### config.mk
export PLATFORM = ihp-sg13g2
export DESIGN_NAME = clk_div_multi_flat
export DESIGN_NICKNAME = d
export VERILOG_FILES = /design/src/rtl/clk_div_multi_if.sv /design/src/rtl/clk_div_multi.sv /design/src/flat_wrapper.sv
export SDC_FILE = /design/constraint.sdc
export NUM_CORES = 1
export LEC_CHECK = 0
export CAP_MARGIN = 20
export CORE_MARGIN = 30
export CORE_UTILIZATION = 35
export DETAILED_ROUTE_END_ITERATION = 8
export DONT_BUFFER_PORTS = 1
export PLACE_DENSITY = 0.53
export SYNTH_ARGS = -nofsm -noshare
export SYNTH_HDL_FRONTEND = slang
export SYNTH_SLANG_ARGS = --single-unit
### constraint.sdc
create_clock -name clkin -period 3.2 [get_ports clkin]
set_input_delay 0.16 -clock clkin [delete_from_list [all_inputs] [get_ports clkin]]
set_output_delay 0.16 -clock clkin [all_outputs]
set_load 0.03 [all_outputs]
### src/rtl/clk_div_multi_if.sv
// -----------------------------------------------------------------------------
// clk_div_multi_if
// Control/status bundle for the multi-channel clock-enable divider.
//
// Signals:
//   ch_en  [NUM_CH]  per-channel run enable (level)
//   wr_en            divisor write strobe, one cycle
//   wr_ch  [CH_W]    target channel of the write
//   wr_div [CNT_W]   new divisor value
//   tick   [NUM_CH]  one-cycle strobe per channel at terminal count
//   wave   [NUM_CH]  square wave per channel, toggles on every tick
//   pend   [NUM_CH]  written divisor waiting for its activation point
//
// Modports:
//   master  drives enables and writes, observes tick/wave/pend
//   slave   the divider itself
// -----------------------------------------------------------------------------
interface clk_div_multi_if #(
    parameter int NUM_CH = 4,
    parameter int CH_W   = 2,
    parameter int CNT_W  = 32
);
    logic [NUM_CH-1:0] ch_en;
    logic              wr_en;
    logic [CH_W-1:0]   wr_ch;
    logic [CNT_W-1:0]  wr_div;
    logic [NUM_CH-1:0] tick;
    logic [NUM_CH-1:0] wave;
    logic [NUM_CH-1:0] pend;

    modport master (
        output ch_en, wr_en, wr_ch, wr_div,
        input  tick, wave, pend
    );

    modport slave (
        input  ch_en, wr_en, wr_ch, wr_div,
        output tick, wave, pend
    );
endinterface

### src/rtl/clk_div_multi.sv
// -----------------------------------------------------------------------------
// clk_div_multi
// Multi-channel programmable divider producing clock-enable strobes (tick) and
// 50% square waves (wave), all in the clkin domain. Each channel has its own
// runtime-writable divisor; a written divisor sits in a pending register until
// the channel wraps, is disabled, or is idle (divisor 0), so a running period
// always completes with the divisor it started with.
//
// Ports:
//   clkin   system clock, rising edge
//   rst_n   asynchronous active-low reset
//   sync_n  (only with CLK_DIV_SYNC_EN) active-low synchronous phase realign
//   bus     clk_div_multi_if.slave: ch_en, wr_en/wr_ch/wr_div, tick/wave/pend
//
// Optional feature macro: CLK_DIV_SYNC_EN
//   When defined, sync_n low clears every counter, forces tick and wave to 0
//   and applies any pending divisor; channels restart counting from 0 on the
//   first edge after sync_n returns high.
// -----------------------------------------------------------------------------
module clk_div_multi #(
    parameter int               NUM_CH  = 4,
    parameter int               CH_W    = 2,
    parameter int               CNT_W   = 32,
    parameter logic [CNT_W-1:0] DEF_DIV = CNT_W'(50000000)
) (
    input  logic                 clkin,
    input  logic                 rst_n,
`ifdef CLK_DIV_SYNC_EN
    input  logic                 sync_n,
`endif
    clk_div_multi_if.slave       bus
);

    logic              sync_hit;
    logic [NUM_CH-1:0] tick_w;
    logic [NUM_CH-1:0] wave_w;
    logic [NUM_CH-1:0] pend_w;

`ifdef CLK_DIV_SYNC_EN
    assign sync_hit = ~sync_n;
`else
    assign sync_hit = 1'b0;
`endif

    genvar gi;
    generate
        for (gi = 0; gi < NUM_CH; gi++) begin : g_ch
            logic [CNT_W-1:0] cnt_q, cnt_d;
            logic [CNT_W-1:0] div_act_q, div_act_d;
            logic [CNT_W-1:0] div_pend_q, div_pend_d;
            logic             pend_q, pend_d;
            logic             tick_q, tick_d;
            logic             wave_q, wave_d;
            logic             wr_hit;
            logic             idle;
            logic             wrap;
            logic             activate;

            // Out-of-range channel numbers never match any gi, so such
            // writes fall through with no effect.
            assign wr_hit   = bus.wr_en && (bus.wr_ch == CH_W'(gi));
            // Divisor 0 is treated exactly like a disabled channel, which
            // also keeps it away from the div_act-1 compare below.
            assign idle     = !bus.ch_en[gi] || (div_act_q == '0);
            assign wrap     = !idle && (cnt_q == div_act_q - CNT_W'(1));
            assign activate = idle || wrap || sync_hit;

            always_comb begin
                cnt_d      = cnt_q;
                div_act_d  = div_act_q;
                div_pend_d = div_pend_q;
                pend_d     = pend_q;
                tick_d     = 1'b0;
                wave_d     = wave_q;

                if (sync_hit) begin
                    cnt_d  = '0;
                    wave_d = 1'b0;
                end else if (idle) begin
                    cnt_d  = '0;
                end else if (wrap) begin
                    cnt_d  = '0;
                    tick_d = 1'b1;
                    wave_d = ~wave_q;
                end else begin
                    cnt_d  = cnt_q + CNT_W'(1);
                end

                // A write landing on an activation edge bypasses the pending
                // register and takes effect directly.
                if (activate) begin
                    div_act_d  = wr_hit ? bus.wr_div : div_pend_q;
                    div_pend_d = wr_hit ? bus.wr_div : div_pend_q;
                    pend_d     = 1'b0;
                end else if (wr_hit) begin
                    div_pend_d = bus.wr_div;
                    pend_d     = 1'b1;
                end
            end

            always_ff @(posedge clkin or negedge rst_n) begin
                if (!rst_n) begin
                    cnt_q      <= '0;
                    div_act_q  <= DEF_DIV;
                    div_pend_q <= DEF_DIV;
                    pend_q     <= 1'b0;
                    tick_q     <= 1'b0;
                    wave_q     <= 1'b0;
                end else begin
                    cnt_q      <= cnt_d;
                    div_act_q  <= div_act_d;
                    div_pend_q <= div_pend_d;
                    pend_q     <= pend_d;
                    tick_q     <= tick_d;
                    wave_q     <= wave_d;
                end
            end

            assign tick_w[gi] = tick_q;
            assign wave_w[gi] = wave_q;
            assign pend_w[gi] = pend_q;
        end
    endgenerate

    assign bus.tick = tick_w;
    assign bus.wave = wave_w;
    assign bus.pend = pend_w;

endmodule
### src/flat_wrapper.sv
// flat-port wrapper written by rule: the top's interface ports become plain ports
module clk_div_multi_flat 
#(
    parameter int               NUM_CH  = 4,
    parameter int               CH_W    = 2,
    parameter int               CNT_W   = 32,
    parameter logic [CNT_W-1:0] DEF_DIV = CNT_W'(50000000)
)
  (clkin, rst_n, bus_ch_en, bus_wr_en, bus_wr_ch, bus_wr_div, bus_tick, bus_wave, bus_pend);
  clk_div_multi_if #(.NUM_CH(NUM_CH), .CH_W(CH_W), .CNT_W(CNT_W)) bus_i ();
  input  logic clkin;
  input  logic rst_n;
  input wire logic [$bits(bus_i.ch_en)-1:0] bus_ch_en;
  input wire logic [$bits(bus_i.wr_en)-1:0] bus_wr_en;
  input wire logic [$bits(bus_i.wr_ch)-1:0] bus_wr_ch;
  input wire logic [$bits(bus_i.wr_div)-1:0] bus_wr_div;
  output wire logic [$bits(bus_i.tick)-1:0] bus_tick;
  output wire logic [$bits(bus_i.wave)-1:0] bus_wave;
  output wire logic [$bits(bus_i.pend)-1:0] bus_pend;
  assign bus_i.ch_en = bus_ch_en;
  assign bus_i.wr_en = bus_wr_en;
  assign bus_i.wr_ch = bus_wr_ch;
  assign bus_i.wr_div = bus_wr_div;
  assign bus_tick = bus_i.tick;
  assign bus_wave = bus_i.wave;
  assign bus_pend = bus_i.pend;
  clk_div_multi #(.NUM_CH(NUM_CH), .CH_W(CH_W), .CNT_W(CNT_W), .DEF_DIV(DEF_DIV)) u_core (.clkin(clkin), .rst_n(rst_n), .bus(bus_i));
endmodule
==> impl_metrics.env, run 1 <==
export IMPL_synthMuxAreaShare_pct=10.5
export IMPL_post_cts_setup_buffer_count=0
export IMPL_worstPathRequired_ns=3.37
export IMPL_synth_top_cell_area_share_pct=48.7
export IMPL_fill_cells=6921
export IMPL_first_pass_iters=4
export IMPL_r2r_end="u_core.g_ch[0].div_act_q[21]"
export IMPL_yosys_register_bits=396
export IMPL_final_common_cell="dfrbpq_1"
export IMPL_layout_common_cells="dfrbpq_1, mux2_1, nor2_1"
export IMPL_yosysSeqAreaShare_pct=48.7
export IMPL_post_route_min_period_ns=2.72
export IMPL_powerDensity_nw_per_um2=331
export IMPL_dr_first_iter_drc_count=857
export IMPL_fmax_mhz=368
export IMPL_start_kind="flip-flop"
export IMPL_ir_worst_vdd_mv=3.98
export IMPL_dp_hpwl_microns=50400
export IMPL_rsz0062_at_grt="false"
export IMPL_yosys_cell_types_count=33
export IMPL_clock_path_buffers=3
export IMPL_die_area_sq_um=158000
export IMPL_criticalPathCategory="reg -> reg"
export IMPL_metal4_usage_pct=0.0132
export IMPL_drive_gt1_share_pct=4.44
export IMPL_synth_compound_gate_area_share_pct=4.43
export IMPL_synth_top_area_cell="dfrbpq_1"
export IMPL_rrSetupSlack_ns=0.48
export IMPL_hold_path_depth=1
export IMPL_nets=2177
export IMPL_fin_cells=2159
export IMPL_io_pins=53
export IMPL_drv_slew=0
export IMPL_leakage_nw=4760
export IMPL_reg2reg_depth=10
export IMPL_ant_nets=0
export IMPL_routabilityCongestion=0.478
export IMPL_cts_resized=0
export IMPL_syn_area_sq_um=39900
export IMPL_relSlewSlack_pct=56.2
export IMPL_port_buffers=0
export IMPL_grt_max_degree=397
export IMPL_cts_root_buf="buf_16"
export IMPL_final_area_sq_um=41300
export IMPL_dpl_instance_area_sq_um=37600
export IMPL_htree_levels=3
export IMPL_wl_microns=73800
export IMPL_synthTopCellsByArea="dfrbpq_1, mux2_1, xnor2_1"
export IMPL_vias=14847
export IMPL_synth_comb_area_leader="simple AND/OR/NAND/NOR gates"
export IMPL_clock_sinks=396
export IMPL_min_from="bus_wr_div[5]"
export IMPL_dp_cells=2033
export IMPL_syn_num_nets=2305
export IMPL_avgRoutedWirePerCell_microns=34.2
export IMPL_status="complete, no violations"
export IMPL_min_period_over_period_pct=84.9
export IMPL_tritoncts="built"
export IMPL_antenna_found_initial=5
export IMPL_cp_arrival_ns=2.89
export IMPL_via_per_inst=6.88
export IMPL_post_route_util_pct=36.5
export IMPL_maxCapViolations=0
export IMPL_critical_path_max_fanout=8
export IMPL_yosys_warnings=1
export IMPL_crit_path_end_kind="flip-flop"
export IMPL_syn_to_final_growth_pct=3.66
export IMPL_drv_fanout=0
export IMPL_nWellTaps=0
export IMPL_overflow=0
export IMPL_syn_inst=2264
export IMPL_hold_class="in -> reg"
export IMPL_clock_skew_ns=0.00879
export IMPL_clk_latency_ns=0.29
export IMPL_grt_usage_pct=5.94
export IMPL_fp_dieH_microns=397
export IMPL_grt_pass1_wl_microns=111000
export IMPL_synthFlopType="dfrbpq_1"
export IMPL_grt_pass1_vias=15319
export IMPL_avgSynthCellArea_sq_um=17.6
export IMPL_worstMarginPinSlew_ns=1.10
export IMPL_setup_viol=0
export IMPL_drc=0
export IMPL_whs_ns=0.0396
export IMPL_r2r_start="u_core.g_ch[0].div_act_q[8]"
export IMPL_yosys_area_share_simple_pct=19.7
export IMPL_hold_path_end="u_core.g_ch[2].div_pend_q[5]"
export IMPL_fp_coreArea_sq_um=113000
export IMPL_cts_buffers_inserted=59
export IMPL_start_util_pct=35.2
export IMPL_setup_worst_path_start="u_core.g_ch[0].div_act_q[8]"
export IMPL_grtUsagemetal2_pct=14.4
export IMPL_clk_pin_slew_worst_paths_ns=0.02
export IMPL_synth_xor_area_share_pct=8.30
export IMPL_fp_dieW_microns=397
export IMPL_use_metal3_pct=9.77
export IMPL_busiest_layer="Metal2"
export IMPL_finalHoldViolCount=0
export IMPL_fin_setup_tns_ns=0
export IMPL_row_count=89
[where the power goes]
group,switching (mW),internal (mW),total (mW)
clock,1.53,2.95,4.49
combinational,0.614,0.686,1.30
sequential,0.380,7.51,7.89
[sequential cells by signal, indices dropped and copies added, names as in the netlist]
name / count
u_core.g_ch.pend_q: 4
u_core.g_ch.div_act_q: 128
u_core.g_ch.wave_q: 4
u_core.g_ch.tick_q: 4
u_core.g_ch.cnt_q: 128
u_core.g_ch.div_pend_q: 128
[Yosys cell counts, drive strengths merged, types with 42 or more instances]
cell,count
a21oi,42
buf,316
dfrbpq,396
inv,67
mux2,230
nand2,145
nand2b,46
nand3,70
nand4,68
nor2,198
nor2b,45
nor3,66
nor4,60
o21ai,99
xnor2,127
xor2,101
[how the worst max path moves through the flow]
stage	endpoint	slack, ns
after detailed placement	u_core.g_ch[0].div_act_q[21]	0.49
after global placement	u_core.g_ch[0].div_act_q[16]	0.54
final	u_core.g_ch[0].div_act_q[21]	0.48
after global routing	u_core.g_ch[0].div_act_q[19]	0.26
after floorplan	u_core.g_ch[1].div_act_q[23]	1.05
after CTS	u_core.g_ch[0].div_act_q[21]	0.48
[area by class of cell]
cell class                 instances  area [sq um]  share of cell area, %
antenna                           18          98.0                  0.237
timing repair buffer             127          1380                   3.35
clock inverter                     1          10.9                 0.0263
clock buffer                      65          2950                   7.13
sequential                       396         19400                   46.9
inverter                          67           365                  0.882
multi-input combinational       1485         17100                   41.4
[repair_timing]
| action | 4_1_cts | 5_1_grt |
|---|---|---|
| hold buffers | 38 | 4 |
| endpoints found under the hold margin | 100 | 4 |
| endpoints found under the setup margin | 0 | 0 |
[logic make-up after synthesis]
kind of cell           after synthesis
AND/OR/NAND/NOR                    847
flip-flops                         396
AO/OA/AOI/OAI                      180
multiplexers                       230
XOR/XNOR                           228
buffers and inverters              383
[critical path: stages (launching register included)]
cell and delay (ns):
dfrbpq_1 0.24, nor4_2 0.29, nand4_1 0.33, nor3_2 0.22, mux2_1 0.22, nor4_1 0.22
nand4_1 0.27, nand3_1 0.24, buf_8 0.14, buf_1 0.22, mux2_1 0.21
[layer usage]
metal | share of wire (%) | routed length [microns] | vias to the layer above
Metal2 | 53 | 39100 | 6977
Metal4 | 1.6 | 1170 | 6
Metal1 | - | - | 7635
Metal3 | 45 | 33500 | 229
Metal5 | 0.068 | 50 | -
[through the flow]
stage                     setup WS, ns  power (mW)
after floorplan                   1.05        8.98
after global placement           0.536        9.14
after detailed placement         0.489        9.17
after CTS                        0.476        13.7
after global routing             0.265        14.1
final                            0.482        13.7
(Power assumes the default switching activity.)
==> run 2: changes to the inputs <==
- clock period: 3.2 -> 2.62 ns (I/O delays scaled with it)
==> run 2 against run 1 <==
Hold slack gained 0.0025 ns. Critical endpoint is now u_core.g_ch[0].div_act_q[28]. Critical path depth grew 3. Via count grew 0.19%. Setup slack lost 0.30 ns. Register-to-register slack lost 0.30 ns. Critical path type unchanged. Largest cell class unchanged. Total power grew 22%. First-iteration DRC count shrank 23%. Final cell count grew 0.65%. Cell area grew 0.46%. Sequential share of layout area shrank 0.22 points. Maximum frequency grew 11%. Sequential cell count is the same.
==> impl_metrics.env, run 2 (synthesis results as in run 1) <==
export IMPL_fp_dieW_microns=397
export IMPL_grt_pass1_wl_microns=109000
export IMPL_p_switching_mw=3.07
export IMPL_whs_ns=0.0422
export IMPL_relSlewSlack_pct=70.8
export IMPL_powerDensity_nw_per_um2=402
export IMPL_antenna_cells=0
export IMPL_fin_setup_tns_ns=0
export IMPL_ir_worst_vdd_mv=7.02
export IMPL_rrSetupSlack_ns=0.18
export IMPL_grt_usage_pct=5.84
export IMPL_path_cells="or4_1 > nor4_2 > buf_8 > nand3_1 > nor4_1 > nor4_1 > a221oi_1 > nand4_1 > nand3_1 > buf_4 > buf_2 > buf_2 > mux2_1"
export IMPL_first_pass_iters=5
export IMPL_rsz0062_at_grt="false"
export IMPL_worst_slack_ns=0.183
export IMPL_reg_top3="u_core.g_ch.cnt_q x128, u_core.g_ch.div_act_q x128, u_core.g_ch.div_pend_q x128"
export IMPL_overflow=0
export IMPL_ant_nets=0
export IMPL_cts_root_buf="buf_16"
export IMPL_dp_cells=2062
export IMPL_final_common_cell="dfrbpq_1"
export IMPL_clk_pin_slew_worst_paths_ns=0.03
export IMPL_power_share_sequential_pct=57.6
export IMPL_clk_latency_ns=0.29
export IMPL_syn_to_final_growth_pct=4.14
export IMPL_r2r_end="u_core.g_ch[0].div_act_q[28]"
export IMPL_combPwrFrac_pct=9.7
export IMPL_status="complete, no violations"
export IMPL_leakage_nw=4740
export IMPL_post_route_min_period_ns=2.44
export IMPL_start_util_pct=35.2
export IMPL_fp_dieH_microns=397
export IMPL_clock_sinks=396
export IMPL_grt_pass1_vias=15071
export IMPL_die_area_sq_um=158000
export IMPL_worstMarginPinSlew_ns=0.732
export IMPL_cp_arrival_ns=2.61
export IMPL_finalHoldViolCount=0
export IMPL_dr_first_iter_drc_count=658
export IMPL_crit_path_end_kind="flip-flop"
export IMPL_post_route_util_pct=36.6
export IMPL_p_int_mw=13.6
export IMPL_drv_slew=0
export IMPL_row_count=89
export IMPL_crit_slowest_cell="or4_1"
export IMPL_tritoncts="built"
export IMPL_routabilityCongestion=0.474
export IMPL_fp_coreArea_sq_um=113000
export IMPL_vias=14875
export IMPL_dp_slack_ns=0.00900
export IMPL_port_buffers=0
export IMPL_p_clk_share_pct=32.7
export IMPL_drv_fanout=0
export IMPL_cp_top_family="simple AND/OR/NAND/NOR gates"
export IMPL_clock_path_buffers=3
export IMPL_r2r_start="u_core.g_ch[0].div_act_q[2]"
export IMPL_nets=2209
export IMPL_layout_common_cells="dfrbpq_1, mux2_1, nor2_1"
export IMPL_hold_class="in -> async"
export IMPL_cp_num_buf_inv=4
export IMPL_antenna_found_initial=1
export IMPL_avgRoutedWirePerCell_microns=33.4
export IMPL_via_per_inst=6.85
export IMPL_drc=0
export IMPL_drive_gt1_share_pct=5.34
export IMPL_maxCapViolations=0
export IMPL_cts_buffers_inserted=59
export IMPL_reg2reg_depth=13
export IMPL_io_pins=53
export IMPL_wl_microns=72500
export IMPL_critical_path_max_fanout=8
export IMPL_htree_levels=3
export IMPL_nWellTaps=0
export IMPL_start_kind="flip-flop"
export IMPL_worstPathRequired_ns=2.79
export IMPL_fin_cells=2173
export IMPL_min_period_over_period_pct=93.0
export IMPL_grt_max_degree=397
export IMPL_crit_path_max_incr_delay_ns=0.27
export IMPL_setup_viol=0
export IMPL_swShare_pct=18.4
export IMPL_clock_skew_ns=0.00562
export IMPL_fmax_mhz=410
export IMPL_criticalPathCategory="reg -> reg"
export IMPL_dp_hpwl_microns=51500
run 2: changes by cell type in the layout (fill, tap and decap cells not counted), sizes merged:
| cell | before | now |
|---|---|---|
| antennanp | 18 | 0 |
| buf | 150 | 185 |
| dlygate4sd3 | 42 | 39 |
run 2: layer usage:
| metal | wire length, microns | track usage [%] |
|---|---|---|
| Metal3 | 32800 | 9.62 |
| Metal2 | 38100 | 14.0 |
| Metal5 | 68 | 0 |
| Metal4 | 1570 | 0.108 |
run 2: power groups by stage:
stage	Combinational, mW	Clock (mW)	Sequential, mW
global route	1.80	5.72	9.74
global placement	1.49	0	9.68
CTS	1.62	5.51	9.64
finish	1.62	5.45	9.62
floorplan	1.63	0	9.34
detailed placement	1.53	0	9.70
run 2: area by class of cell:
class	count	area, sq um
Multi-Input combinational cell	1485	17100
Clock buffer	65	2950
Clock inverter	1	10.9
Fill cell	6980	71800
Inverter	67	365
Timing Repair Buffer	159	1660
Sequential cell	396	19400
run 2: metrics by stage:
stage	area, sq um	power [mW]
floorplan	39900	11.0
global placement	37800	11.2
detailed placement	37900	11.2
CTS	41400	16.8
global route	41500	17.3
finish	41500	16.7
run 2: repair_timing:
action / 4_1_cts / 5_1_grt
setup endpoints to repair: 0 / 110
hold buffers: 36 / 3
hold endpoints to repair: 124 / 3
resized for setup: 0 / 8
setup buffers: 0 / 6
run 2: worst max path at each step:
| stage | start | endpoint | slack (ns) | cells past startpoint |
|---|---|---|---|---|
| after floorplan | u_core.g_ch[1].div_act_q[0] | u_core.g_ch[1].div_act_q[23] | 0.47 | 16 |
| after CTS | u_core.g_ch[0].div_act_q[2] | u_core.g_ch[0].cnt_q[29] | 0.004 | 14 |
| after global placement | u_core.g_ch[3].div_act_q[0] | u_core.g_ch[3].cnt_q[9] | 0.17 | 14 |
| after detailed placement | u_core.g_ch[0].div_act_q[2] | u_core.g_ch[0].cnt_q[26] | 0.009 | 14 |
| after global routing | u_core.g_ch[3].div_act_q[0] | u_core.g_ch[3].div_act_q[13] | 0.002 | 12 |
| final | u_core.g_ch[0].div_act_q[2] | u_core.g_ch[0].div_act_q[28] | 0.18 | 13 |
